==> config.mk <==
export PLATFORM = asap7
export DESIGN_NAME = mem_region_decoder
export DESIGN_NICKNAME = d
export VERILOG_FILES = /design/src/rtl/mem_region_decoder.sv
export SDC_FILE = /design/constraint.sdc
export NUM_CORES = 1
export LEC_CHECK = 0
export ABC_CLOCK_PERIOD_IN_PS = 545
export BUFFER_PORTS_ARGS = -buffer_cell BUFx2_ASAP7_75t_R
export CORE_MARGIN = 1
export CORE_UTILIZATION = 49
export CORNER = WC
export CTS_BUF_LIST = BUFx16f_ASAP7_75t_R
export DETAILED_ROUTE_END_ITERATION = 7
export PLACE_DENSITY = 0.89
export REMOVE_ABC_BUFFERS = 1
export SYNTH_ARGS = -nofsm -noshare
export SYNTH_HDL_FRONTEND = slang
export SYNTH_SLANG_ARGS = --single-unit
==> constraint.sdc <==
# times in ps, capacitances in fF
create_clock -name clk -period 545 [get_ports clk]
set_clock_uncertainty 15 [all_clocks]
set_input_delay 81.75 -clock clk [delete_from_list [all_inputs] [get_ports clk]]
set_output_delay 81.75 -clock clk [all_outputs]
set_load 5 [all_outputs]
==> src/rtl/mem_region_decoder.sv <==
// -----------------------------------------------------------------------------
// mem_region_decoder
//
// Registered address decoder for the core's memory map. Each request is
// matched against NUM_REGIONS equally sized regions. One cycle later the block
// presents:
//   - a one-hot chip select
//   - the word index inside the selected region
//   - misaligned / unmapped fault flags
// It also keeps:
//   - a sticky record of the first faulting address
//   - saturating per-region hit counters for debug
//
// Handshake: req_valid qualifies req_addr and fault_clr is a plain strobe.
// There is no ready. Every cycle with req_valid high is accepted, and
// dec_valid pulses exactly one cycle later for that request. dec_valid is the
// only qualifier for cs / word_index / fault / fault_code.
//
// Ports
//   clk          in   rising-edge clock
//   rst          in   synchronous active-high reset
//   req_valid    in   request strobe
//   req_addr     in   32-bit byte address
//   fault_clr    in   clears fault_sticky / fault_addr
//   cs           out  one-hot region select (0 when idle or faulting)
//   word_index   out  (req_addr - base) >> 2 of the hit region, else 0
//   dec_valid    out  one-cycle-delayed copy of req_valid
//   fault        out  pulse for a misaligned or unmapped request
//   fault_code   out  {misaligned, unmapped}
//   fault_sticky out  set by the first fault since the last clear
//   fault_addr   out  address of that first fault
//   hit_count    out  packed saturating hit counters, region i at [CNT_W*i +: CNT_W]
// -----------------------------------------------------------------------------
module mem_region_decoder #(
  parameter int unsigned                 NUM_REGIONS  = 2,
  parameter logic [NUM_REGIONS*32-1:0]   REGION_BASE  = {32'h00002240, 32'h00000240},
  parameter int unsigned                 REGION_BYTES = 4096,
  parameter int unsigned                 INDEX_W      = 10,
  parameter int unsigned                 CNT_W        = 16
) (
  input  logic                         clk,
  input  logic                         rst,
  input  logic                         req_valid,
  input  logic [31:0]                  req_addr,
  input  logic                         fault_clr,
  output logic [NUM_REGIONS-1:0]       cs,
  output logic [INDEX_W-1:0]           word_index,
  output logic                         dec_valid,
  output logic                         fault,
  output logic [1:0]                   fault_code,
  output logic                         fault_sticky,
  output logic [31:0]                  fault_addr,
  output logic [NUM_REGIONS*CNT_W-1:0] hit_count
);

  // Registered state
  logic [NUM_REGIONS-1:0]       cs_q,     cs_d;
  logic [INDEX_W-1:0]           wi_q,     wi_d;
  logic                         dv_q,     dv_d;
  logic                         fault_q,  fault_d;
  logic [1:0]                   code_q,   code_d;
  logic                         sticky_q, sticky_d;
  logic [31:0]                  faddr_q,  faddr_d;
  logic [NUM_REGIONS*CNT_W-1:0] cnt_q,    cnt_d;

  // Decode results for the current request
  logic [NUM_REGIONS-1:0] hit_sel;
  logic                   any_hit;
  logic [INDEX_W-1:0]     hit_idx;
  logic [32:0]            addr33;
  logic [32:0]            base33;
  logic [32:0]            top33;
  logic                   misaligned;
  logic                   unmapped;
  logic                   fault_now;
  logic                   good_req;

  // Region match. Bounds are compared in 33 bits so a region ending at
  // 2^32 - 1 does not wrap. The ascending scan with the any_hit guard gives
  // priority to the lowest index when regions overlap, which keeps cs one-hot.
  always_comb begin
    addr33  = {1'b0, req_addr};
    base33  = '0;
    top33   = '0;
    hit_sel = '0;
    any_hit = 1'b0;
    hit_idx = '0;
    for (int i = 0; i < int'(NUM_REGIONS); i++) begin
      base33 = {1'b0, REGION_BASE[32*i +: 32]};
      top33  = base33 + 33'(REGION_BYTES - 1);
      if (!any_hit && (addr33 >= base33) && (addr33 <= top33)) begin
        any_hit    = 1'b1;
        hit_sel[i] = 1'b1;
        hit_idx    = INDEX_W'((req_addr - REGION_BASE[32*i +: 32]) >> 2);
      end
    end
  end

  assign misaligned = |req_addr[1:0];
  assign unmapped   = ~any_hit;
  assign fault_now  = misaligned | unmapped;
  assign good_req   = req_valid & ~fault_now;

  always_comb begin
    cs_d     = good_req ? hit_sel : '0;
    wi_d     = good_req ? hit_idx : '0;
    dv_d     = req_valid;
    fault_d  = req_valid & fault_now;
    code_d   = req_valid ? {misaligned, unmapped} : 2'b00;
    sticky_d = sticky_q;
    faddr_d  = faddr_q;
    // A new fault is captured when nothing is latched, or when the latch is
    // being cleared in the same cycle: the new fault takes precedence.
    if (req_valid && fault_now && (!sticky_q || fault_clr)) begin
      sticky_d = 1'b1;
      faddr_d  = req_addr;
    end else if (fault_clr) begin
      sticky_d = 1'b0;
      faddr_d  = '0;
    end
  end

  // Saturating hit counters; only a clean hit advances its region's counter.
  always_comb begin
    cnt_d = cnt_q;
    for (int i = 0; i < int'(NUM_REGIONS); i++) begin
      if (cs_d[i] && (cnt_q[CNT_W*i +: CNT_W] != {CNT_W{1'b1}})) begin
        cnt_d[CNT_W*i +: CNT_W] = cnt_q[CNT_W*i +: CNT_W] + 1'b1;
      end
    end
  end

  always_ff @(posedge clk) begin
    if (rst) begin
      cs_q     <= '0;
      wi_q     <= '0;
      dv_q     <= 1'b0;
      fault_q  <= 1'b0;
      code_q   <= 2'b00;
      sticky_q <= 1'b0;
      faddr_q  <= '0;
      cnt_q    <= '0;
    end else begin
      cs_q     <= cs_d;
      wi_q     <= wi_d;
      dv_q     <= dv_d;
      fault_q  <= fault_d;
      code_q   <= code_d;
      sticky_q <= sticky_d;
      faddr_q  <= faddr_d;
      cnt_q    <= cnt_d;
    end
  end

  assign cs           = cs_q;
  assign word_index   = wi_q;
  assign dec_valid    = dv_q;
  assign fault        = fault_q;
  assign fault_code   = code_q;
  assign fault_sticky = sticky_q;
  assign fault_addr   = faddr_q;
  assign hit_count    = cnt_q;

endmodule

==> summary.md, run 1 <==
| Metric | Value |
|---|---|
| Run status | finished clean |
| Mapped Cells | 480 |
| Top cell family by delay on the critical path | simple AND/OR/NAND/NOR gates |
| Final setup vio count | 0 |
| DR WL/cell | 1.69 um |
| Critical path class | reg -> reg |
| Buf/Inv on CP | 1 |
| Layout Cells excl Fill | 678 |
| # rows | 40 |
| Vias per cell | 6.48 |
| Main flop type after synthesis | DFFHQNx1 |
| Setup bufs post-CTS | 0 |
| Max incr delay on CP | 87 ps |
| Top cells by area, synth | DFFHQNx1 41%, AOI21x1 6.8%, NAND2x1 6.8% |
| Via count | 4396 |
| Critical path endpoint category | flip-flop |
| Share of cells above drive strength 1 | 35.1% |
| Max stage delay cell, worst path | DFFHQNx1 |
| CTS Buffer Depth | 2 |
| Crit-path max FO | 6 |
| M4 wire length | 127 um |
| P_int | 246 uW |
| Inst Count DP | 664 |
| Hold Violations, Final | 0 |
| Seq/Total Area, Yosys | 40.7% |
| Place WS | 9.28 ps |
| Clock Pin Slew Worst Setup and Hold Paths | 15 ps |
| Nets@finish | 631 |
| Psw | 77.6 uW |
| Post-route cell area | 71.0 sq um |
| Area growth syn-to-layout | 22.3% |
| Post-synth top cells | 89 x INVx1, 81 x DFFHQNx1, 45 x NAND2x1 |
| Synth area leader | DFFHQNx1 |
| CP cell instances | OR4x2 -> OR4x2 -> OR5x1 -> NAND3x1 -> BUFx2 -> OA21x2 -> AOI211x1 |
| M3 Routed Length | 549 um |
| Final period util | 93.7% |
| Distinct cells, synth | 31 |
| DRT M2 WL | 413 um |
| H-Tree Depth | 3 |
| Avg Cell Area, Syn | 0.121 sq um |
| Top-count cell post-synth | INVx1 |
| Pwr dens | 4580 mW/mm^2 |
| #FFs+latches synth | 81 |
| Worst skew pair latency | 65 ps |
| Hold buffers post-CTS | 0 |
| First DRT Iteration DRCs | 68 |
| Peak VDD IR | 3.35 mV |
| Post_cts resized | 0 |
| DRT Pass-1 Iters | 4 |
| Residual DRC | 0 |
| Pleak | 927 nW |
| Routed wire length | 1150 um |
| Io pins | 117 |
| Dpl hpwl | 895 um |
| Worst setup margin | 34.2 ps |
| Netlist Area Pre-Place | 58.0 sq um |
| Combinational share of power | 10.8% |
| Sequential share of power | 44.8% |
| Die Y | 12.9 um |
| Slew Limit Fails | 0 |
| Util after Layout | 60.5% |
| CTS Sinks | 81 |
| Fillers | 614 |
| Global-route wire length before repair | 1880 um |
| Max_slew headroom | 45.0% |
| Die ar. | 166 sq um |
| Required time worst endpoint | 580 ps |
| Tot GR Track Use | 8.57% |
| Vias in the first global route | 4365 |
| N_diodes | 0 |
| RSZ-0062 raised after global routing | false |
| Clock Power Share | 44.4% |
| Cell with the most instances on the worst path | OR4x2 |
| Synth warnings | 1 |
| Routed Antenna Nets | 0 |
| CORE AREA | 117 sq um |
| Total CTS buffers | 9 |
| Total negative slack | 0 ps |
| F_max | 1960 MHz |
| Hold Path Class | in -> reg |
| Area share of the largest cell type after synthesis | 40.7% |
| Setup crit start kind | flip-flop |
| Clock root buffer | BUFx16f |
| Critical Path AT | 546 ps |
| Pin slew with the least headroom to its limit | 176 ps |
| Max cap viols | 0 |
| Die width | 12.9 um |
| CTS tree | done |
| Largest net degree at the start of global routing | 34 |
| Sw frac | 23.9% |
| GP Congestion | 0.561 |
| Async SR Flop Fraction | 0% |
| Grt ovf | 0 |
| Minimum clock period | 511 ps |
| Initial Util | 49.5% |
| Placed instance area | 67.8 sq um |
| Count of input and output buffers | 116 |
-- through the flow --
stage | power [mW] | hold slack [ps]
detailed placement | 0.184 | 70.7
global route | 0.333 | 29.2
finish | 0.325 | 31.7
global placement | 0.183 | 67.9
floorplan | 0.169 | 58.1
CTS | 0.326 | 30.7
-- power by group through the flow --
stage,combinational (mW),clock (mW),sequential (mW)
floorplan,0.0205,0,0.149
global placement,0.0346,0,0.149
detailed placement,0.0350,0,0.149
CTS,0.0351,0.145,0.146
global route,0.0367,0.150,0.146
finish,0.0349,0.144,0.146
-- sequential cells by signal, indices dropped and copies added, names as in the netlist --
register and cells:
fault_code 2, fault_sticky 1, word_index 10, fault_addr 32
cs 2, dec_valid 1, hit_count 32, fault 1
-- cell type report --
cell class	count	area [sq um]	share of cell area, %
clock buffer	9	2.89	4.07
clock inverter	5	0.306	0.431
tap	80	2.33	3.29
timing repair buffer	139	10.3	14.5
multi-input combinational	275	27.6	38.9
inverter	89	3.89	5.49
sequential	81	23.6	33.3
-- worst reg2reg max path, stage by stage, from the launching register on --
cell	delay [ps]
DFFHQNx1	87
OR4x2	77
OR4x2	72
OR5x1	84
NAND3x1	56
BUFx2	54
OA21x2	36
AOI211x1	15
-- routing by layer --
layer | share of wire [%] | up-vias | global-route usage [%]
M7 | 0 | - | 0
M6 | 0 | 0 | 0
M5 | 4.8 | 0 | 3.32
M4 | 11 | 76 | 3.48
M3 | 48 | 268 | 17.2
M2 | 36 | 2264 | 17.8
M1 | - | 1788 | -
-- cells in the final DEF, fill, tap and decap left out, types with 3 or more instances in the layout --
master	count
OR2x2	9
INVx1	89
OAI21x1	6
OR3x1	44
AND4x1	6
XNOR2x2	4
NOR2x1	21
AO21x1	17
AOI21x1	34
BUFx2	134
OA21x2	14
BUFx16f	9
AND2x2	9
INVx2	4
AOI211x1	5
BUFx3	3
NAND2x1	45
OR4x2	3
OR4x1	10
OR5x1	4
DFFHQNx1	81
OR5x2	3
OA211x2	11
AND3x1	20
-- worst paths after layout --
kind                                                  from                         end  slack [ps]  depth (start not counted)
worst max-delay path            hit_count[18]$_SDFFE_PP0P_  hit_count[28]$_SDFFE_PP0P_          34                          7
worst min-delay path                           req_addr[4]    word_index[2]$_SDFF_PP0_          32                          2
worst max register to register  hit_count[18]$_SDFFE_PP0P_  hit_count[28]$_SDFFE_PP0P_          34                          7
worst min register to register  hit_count[31]$_SDFFE_PP0P_  hit_count[31]$_SDFFE_PP0P_          72                          1
-- cells by family after synthesis --
group / after synthesis / share of synthesized area [%]
buffers and inverters: 124 / 11.7
XOR/XNOR: 4 / 1.11
flip-flops: 81 / 40.7
AND/OR/NAND/NOR: 183 / 29.3
AO/OA/AOI/OAI: 88 / 17.2
(Power assumes the default switching activity.)
==> inputs of run 2 (changes only) <==
--- a/config.mk
+++ b/config.mk
@@ -7,6 +7,7 @@
 export LEC_CHECK = 0
 export ABC_CLOCK_PERIOD_IN_PS = 545
 export BUFFER_PORTS_ARGS = -buffer_cell BUFx2_ASAP7_75t_R
+export CORE_ASPECT_RATIO = 1.1
 export CORE_MARGIN = 1
 export CORE_UTILIZATION = 49
 export CORNER = WC
==> run 2 against run 1 <==
Net effect: setup slack worse by 14 ps; clock-buffer cell count grew 2; largest cell class unchanged; largest power group is now clock; sequential share of layout area decreased by 0.30 points; critical endpoint is now hit_count[22]$_SDFFE_PP0P_; first-iteration DRC count increased to 2.5 times the previous value; critical path depth unchanged; cell area up 0.90%; combinational power hardly changed; via count about the same; die area barely moved; clock power is 15% higher.
==> summary.md, run 2 (same netlist as run 1, synthesis figures left out) <==
| Metric | Value |
|---|---|
| Run status | finished clean |
| Total CTS buffers | 9 |
| Post_cts resized | 0 |
| Worst r2r src | hit_count[21]$_SDFFE_PP0P_ |
| H-Tree Depth | 3 |
| Fillers | 593 |
| F_max | 1900 MHz |
| Pin slew with the least headroom to its limit | 205 ps |
| Total power | 347 uW |
| CTS Sinks | 81 |
| Clock root buffer | BUFx16f |
| Worst skew pair latency | 64 ps |
| Vias in the first global route | 4266 |
| Dpl hpwl | 907 um |
| Sw frac | 23.1% |
| Setup bufs post-CTS | 0 |
| Share of cells above drive strength 1 | 35.1% |
| P_int | 266 uW |
| Peak VDD IR | 3.43 mV |
| Final period util | 96.3% |
| Slew Limit Fails | 0 |
| Vias per cell | 6.46 |
| Most frequent cells in the layout | 133 x BUFx2, 89 x INVx1, 81 x DFFHQNx1 |
| Setup crit end | hit_count[22]$_SDFFE_PP0P_ |
| Die width | 12.4 um |
| Tot GR Track Use | 8.60% |
| Max_slew headroom | 35.8% |
| Hold Path Class | in -> reg |
| Count of input and output buffers | 116 |
| Residual DRC | 0 |
| Depth of the worst register-to-register path | 7 |
| Worst reg-to-reg setup slack | 20 ps |
| CORE AREA | 114 sq um |
| Psw | 80.1 uW |
| Critical path endpoint category | flip-flop |
| GP Congestion | 0.567 |
| CTS Buffer Depth | 2 |
| Pleak | 943 nW |
| RSZ-0062 raised after global routing | false |
| Worst setup margin | 19.9 ps |
| CTS tree | done |
| Grt ovf | 0 |
| Sequential share of power | 42.0% |
| Required time worst endpoint | 583 ps |
| N_diodes | 0 |
| Place WS | 11.8 ps |
| Global-route wire length before repair | 1870 um |
| Reg-to-Reg End | hit_count[22]$_SDFFE_PP0P_ |
| Io pins | 117 |
| Clock Pin Slew Worst Setup and Hold Paths | 17 ps |
| First DRT Iteration DRCs | 170 |
| Hold buffers post-CTS | 0 |
| DRT Pass-1 Iters | 3 |
| Minimum clock period | 525 ps |
| Die ar. | 166 sq um |
| Combinational share of power | 10.1% |
| Critical Path AT | 563 ps |
| Clock Power Share | 47.9% |
| Hold Violations, Final | 0 |
| Crit path from | hit_count[21]$_SDFFE_PP0P_ |
| Critical path class | reg -> reg |
| Max cap viols | 0 |
| # rows | 41 |
| Largest net degree at the start of global routing | 34 |
| Routed Antenna Nets | 0 |
| Die Y | 13.4 um |
| Pwr dens | 4840 mW/mm^2 |
| Commonest non-fill, non-tap cell in the layout | BUFx2 |
| Setup crit start kind | flip-flop |
| Area growth syn-to-layout | 23.4% |
| Initial Util | 50.8% |
| Nets@finish | 630 |
| Crit-path max FO | 9 |
| Via count | 4393 |
| Routed wire length | 1170 um |
| Final setup vio count | 0 |
| DR WL/cell | 1.72 um |
## run 2: changes by cell type in the layout (fill, tap and decap cells not counted), sizes merged
cell  before  now
INV       94   93
BUF      148  149
## run 2: cell type report
cell class                 instances  area, sq um  area share (%)
tap                               82         2.39            3.34
inverter                          89         3.89            5.44
sequential                        81         23.6            33.0
clock buffer                      11         3.53            4.93
clock inverter                     4        0.262           0.367
timing repair buffer             138         10.3            14.4
multi-input combinational        275         27.6            38.5
## run 2: layer usage
metal | part of all wire [%] | track usage (%) | wire length [um] | vias to the layer above
M6 | 0 | 0 | 0 | 0
M4 | 9.7 | 2.86 | 113 | 79
M5 | 6.9 | 4.28 | 80 | 0
M7 | 0 | 0 | 0 | -
M3 | 49 | 17.4 | 567 | 251
M1 | - | - | - | 1787
M2 | 35 | 17.6 | 406 | 2276
## run 2: worst min-delay path by stage
stage,depth (start not counted),endpoint,slack [ps],from
after floorplan,1,fault_addr[0]$_SDFFE_PP0P_,58,rst
after global placement,1,hit_count[31]$_SDFFE_PP0P_,69,hit_count[31]$_SDFFE_PP0P_
after detailed placement,1,hit_count[31]$_SDFFE_PP0P_,71,hit_count[31]$_SDFFE_PP0P_
after CTS,2,word_index[1]$_SDFF_PP0_,29,req_addr[3]
after global routing,2,word_index[1]$_SDFF_PP0_,30,req_addr[3]
final,2,word_index[1]$_SDFF_PP0_,29,req_addr[3]
## run 2: stage by stage
stage | std cells | area [sq um] | utilization, % | hold slack [ps] | TNS, ps
after floorplan | 445 | 55.1 | - | 58.1 | -587
after global placement | 665 | 67.8 | 59.4 | 68.9 | 0
after detailed placement | 665 | 67.8 | 59.4 | 71.1 | 0
after CTS | 680 | 71.6 | 62.7 | 29.3 | 0
after global routing | 680 | 71.6 | 62.7 | 29.8 | 0
final | 680 | 71.6 | 62.7 | 29.0 | 0
## run 2: power by group through the flow
stage	sequential (mW)	combinational (mW)	clock (mW)
after global placement	0.149	0.0346	0
final	0.145	0.0351	0.166
after floorplan	0.149	0.0205	0
after CTS	0.145	0.0352	0.167
after detailed placement	0.149	0.0351	0
after global routing	0.145	0.0369	0.171
## run 2: worst max-delay path: stages, from the launching register on
cell	delay, ps
DFFHQNx1	85
OR4x2	75
OR4x2	72
OR5x1	84
NAND3x1	68
BUFx2	60
OA21x2	37
AOI211x1	16
==> inputs of run 3 (changes only) <==
--- a/config.mk
+++ b/config.mk
@@ -5,13 +5,15 @@
 export SDC_FILE = /design/constraint.sdc
 export NUM_CORES = 1
 export LEC_CHECK = 0
+export ABC_AREA = 1
 export ABC_CLOCK_PERIOD_IN_PS = 545
 export BUFFER_PORTS_ARGS = -buffer_cell BUFx2_ASAP7_75t_R
 export CORE_ASPECT_RATIO = 1.1
 export CORE_MARGIN = 1
-export CORE_UTILIZATION = 49
+export CORE_UTILIZATION = 50
 export CORNER = WC
 export CTS_BUF_LIST = BUFx16f_ASAP7_75t_R
+export CTS_CLUSTER_SIZE = 25
 export DETAILED_ROUTE_END_ITERATION = 7
 export PLACE_DENSITY = 0.89
 export REMOVE_ABC_BUFFERS = 1
==> run 3 against run 2 <==
Net effect: cell area increased by 14%; global-route usage increased by 0.17 points; non-clock buffer count increased by 5; sequential share of layout area decreased by 4.0 points; synthesized cell count increased by 14%; maximum frequency increased by 1.8%; clock-buffer cell count decreased by 1; register-to-register slack improved by 9 ps; area after synthesis increased by 14%; combinational power increased by 11%; critical endpoint is now hit_count[19]$_SDFFE_PP0P_.
==> summary.md, run 3 <==
| Metric | Value |
|---|---|
| CTS Sinks | 81 |
| M3 Routed Length | 644 um |
| Vias per cell | 5.99 |
| Most frequent cells in the layout | 130 x BUFx2, 122 x NAND2x1, 98 x INVx1 |
| Top-count cell post-synth | NAND2x1 |
| Distinct cells, synth | 25 |
| Synth warnings | 1 |
| N_diodes | 0 |
| Commonest non-fill, non-tap cell in the layout | BUFx2 |
| Crit path from | hit_count[17]$_SDFFE_PP0P_ |
| DRT M2 WL | 414 um |
| Vias in the first global route | 4621 |
| Nets@finish | 717 |
| Io pins | 117 |
| Via count | 4630 |
| Pleak | 1060 nW |
| Max incr delay on CP | 91 ps |
| Main flop type after synthesis | DFFHQNx1 |
| # rows | 44 |
| Avg Cell Area, Syn | 0.121 sq um |
| Final period util | 94.6% |
| Hold buffers post-CTS | 0 |
| Critical Path AT | 536 ps |
| Final setup vio count | 0 |
| DRT Pass-1 Iters | 3 |
| Critical path class | reg -> reg |
| Pwr dens | 4190 mW/mm^2 |
| Worst reg-to-reg setup slack | 29 ps |
| GP Congestion | 0.527 |
| Routed Antenna Nets | 0 |
| Post-synth top cells | 122 x NAND2x1, 98 x INVx1, 81 x DFFHQNx1 |
| Critical path endpoint category | flip-flop |
| Top cells by area, synth | DFFHQNx1 36%, NAND2x1 16%, AOI21x1 12% |
| DR WL/cell | 1.62 um |
| Cell with the most instances on the worst path | NOR2x2 |
| DR top layer | M5 |
| Total power | 341 uW |
| M4 wire length | 139 um |
| Share of cells above drive strength 1 | 30.9% |
| Required time worst endpoint | 566 ps |
| Die width | 13.0 um |
| Initial Util | 51.0% |
| Tot GR Track Use | 8.77% |
| Minimum clock period | 516 ps |
| Pin slew with the least headroom to its limit | 264 ps |
| Multi-input logic area | 36.0 sq um |
| Hold Path Class | in -> reg |
| Max stage delay cell, worst path | DFFHQNx1 |
| Clock root buffer | BUFx16f |
| Run status | finished clean |
| Dpl hpwl | 1000 um |
| Setup crit start kind | flip-flop |
| First DRT Iteration DRCs | 63 |
| Mapped Cells | 547 |
| Max cap viols | 0 |
| Clock Pin Slew Worst Setup and Hold Paths | 16 ps |
| CP cell instances | NOR2x1 -> AND3x2 -> NAND2x1 -> NOR2x2 -> NAND3x2 -> NOR2x2 -> NAND2x2 -> NOR2x2 -> NOR2x2 -> BUFx3 -> NAND2x1 -> AOI21x1 |
| #FFs+latches synth | 81 |
| Worst r2r src | hit_count[17]$_SDFFE_PP0P_ |
| Grt ovf | 0 |
| Area growth syn-to-layout | 23.2% |
| Async SR Flop Fraction | 0% |
| Synth area leader | DFFHQNx1 |
| Util after Layout | 62.9% |
| Seq/Total Area, Yosys | 35.7% |
| Largest net degree at the start of global routing | 41 |
| H-Tree Depth | 3 |
| RSZ-0062 raised after global routing | false |
| CTS Buffer Depth | 2 |
| Area share of the largest cell type after synthesis | 35.7% |
| Fillers | 641 |
| F_max | 1940 MHz |
| Hold wc startpoint | req_addr[2] |
| Netlist Area Pre-Place | 66.1 sq um |
| Hold Violations, Final | 0 |
| Total CTS buffers | 9 |
| Residual DRC | 0 |
| Count of input and output buffers | 116 |
| CTS tree | done |
| Peak VDD IR | 2.80 mV |
| Die ar. | 182 sq um |
| Slew Limit Fails | 0 |
| Max_slew headroom | 17.6% |
| Register area | 23.6 sq um |
| Worst skew pair latency | 66 ps |
| Routed wire length | 1250 um |
| Crit-path max FO | 6 |
| Global-route wire length before repair | 2060 um |
| Die Y | 14.1 um |
| CORE AREA | 130 sq um |
-- run 3: cell count changes after synthesis, moves of 11 or more --
cell     previous run  this run
AOI21x1            34        67
XOR2x2              0        19
NOR2x1             21        51
OA211x2            11         0
NAND2x1            45       122
OR3x1              44         0
OAI21x1             6        28
BUFx2              31        11
AO21x1             17         5
-- run 3: layer usage --
layer  track usage, %  vias up
M1                  -     1918
M2               17.0     2397
M3               18.5      246
M4               4.37       69
M5               2.75        0
M6                  0        0
M7                  0        -
-- run 3: stage by stage --
stage               cell area [sq um]  TNS, ps  setup WS, ps  hold slack [ps]  cells
finish                           81.5        0          29.4             35.6    773
global route                     81.5        0          1.84             34.5    773
CTS                              81.1        0          6.80             33.8    769
detailed placement               77.3        0         0.837             85.3    752
global placement                 77.3        0          12.1             85.0    752
floorplan                        64.2    -4650          -133             58.1    527
-- run 3: kinds of logic (layout without fill, tap and decap cells) --
kind of cell / Yosys count / count (layout) / synth area share [%]
buffers and inverters: 124 / 262 / 9.86
AND/OR/NAND/NOR: 217 / 217 / 31.4
AO/OA/AOI/OAI: 106 / 106 / 18.4
XOR/XNOR: 19 / 19 / 4.61
flip-flops: 81 / 81 / 35.7
-- run 3: area by class of cell --
cell class | count | share of cell area (%)
well taps | 88 | 3.15
inverters | 104 | 5.69
clock inverters | 5 | 0.412
flip-flops and latches | 81 | 29.0
multi-input cells | 342 | 44.2
clock buffers | 10 | 3.94
repair buffers | 143 | 13.6
-- run 3: worst max-delay path: cells and delay by family (launching register included) --
family | cells | cell delay (ps)
and+or+nand+nor | 10 | 317
AOI/OAI and AO/OA | 1 | 18
buffers and inverters | 1 | 41
DFF | 1 | 91
-- run 3: what timing repair did --
| item | 4_1_cts | 5_1_grt |
|---|---|---|
| setup buffers | 2 | 4 |
| pin swaps | 1 | 1 |
| setup endpoints to repair | 1 | 25 |
| resized for setup | 1 | 3 |
-- run 3: path summary, 6_finish.rpt --
check,end,cells after the start
max,hit_count[19]$_SDFFE_PP0P_,12
max reg2reg,hit_count[19]$_SDFFE_PP0P_,12
min reg2reg,hit_count[19]$_SDFFE_PP0P_,3
min,word_index[0]$_SDFF_PP0_,2
-- run 3: report_power, final --
| part | switching (mW) | internal, mW |
|---|---|---|
| logic | 0.0254 | 0.0128 |
| registers | 0.000945 | 0.143 |
| clock network | 0.0571 | 0.101 |
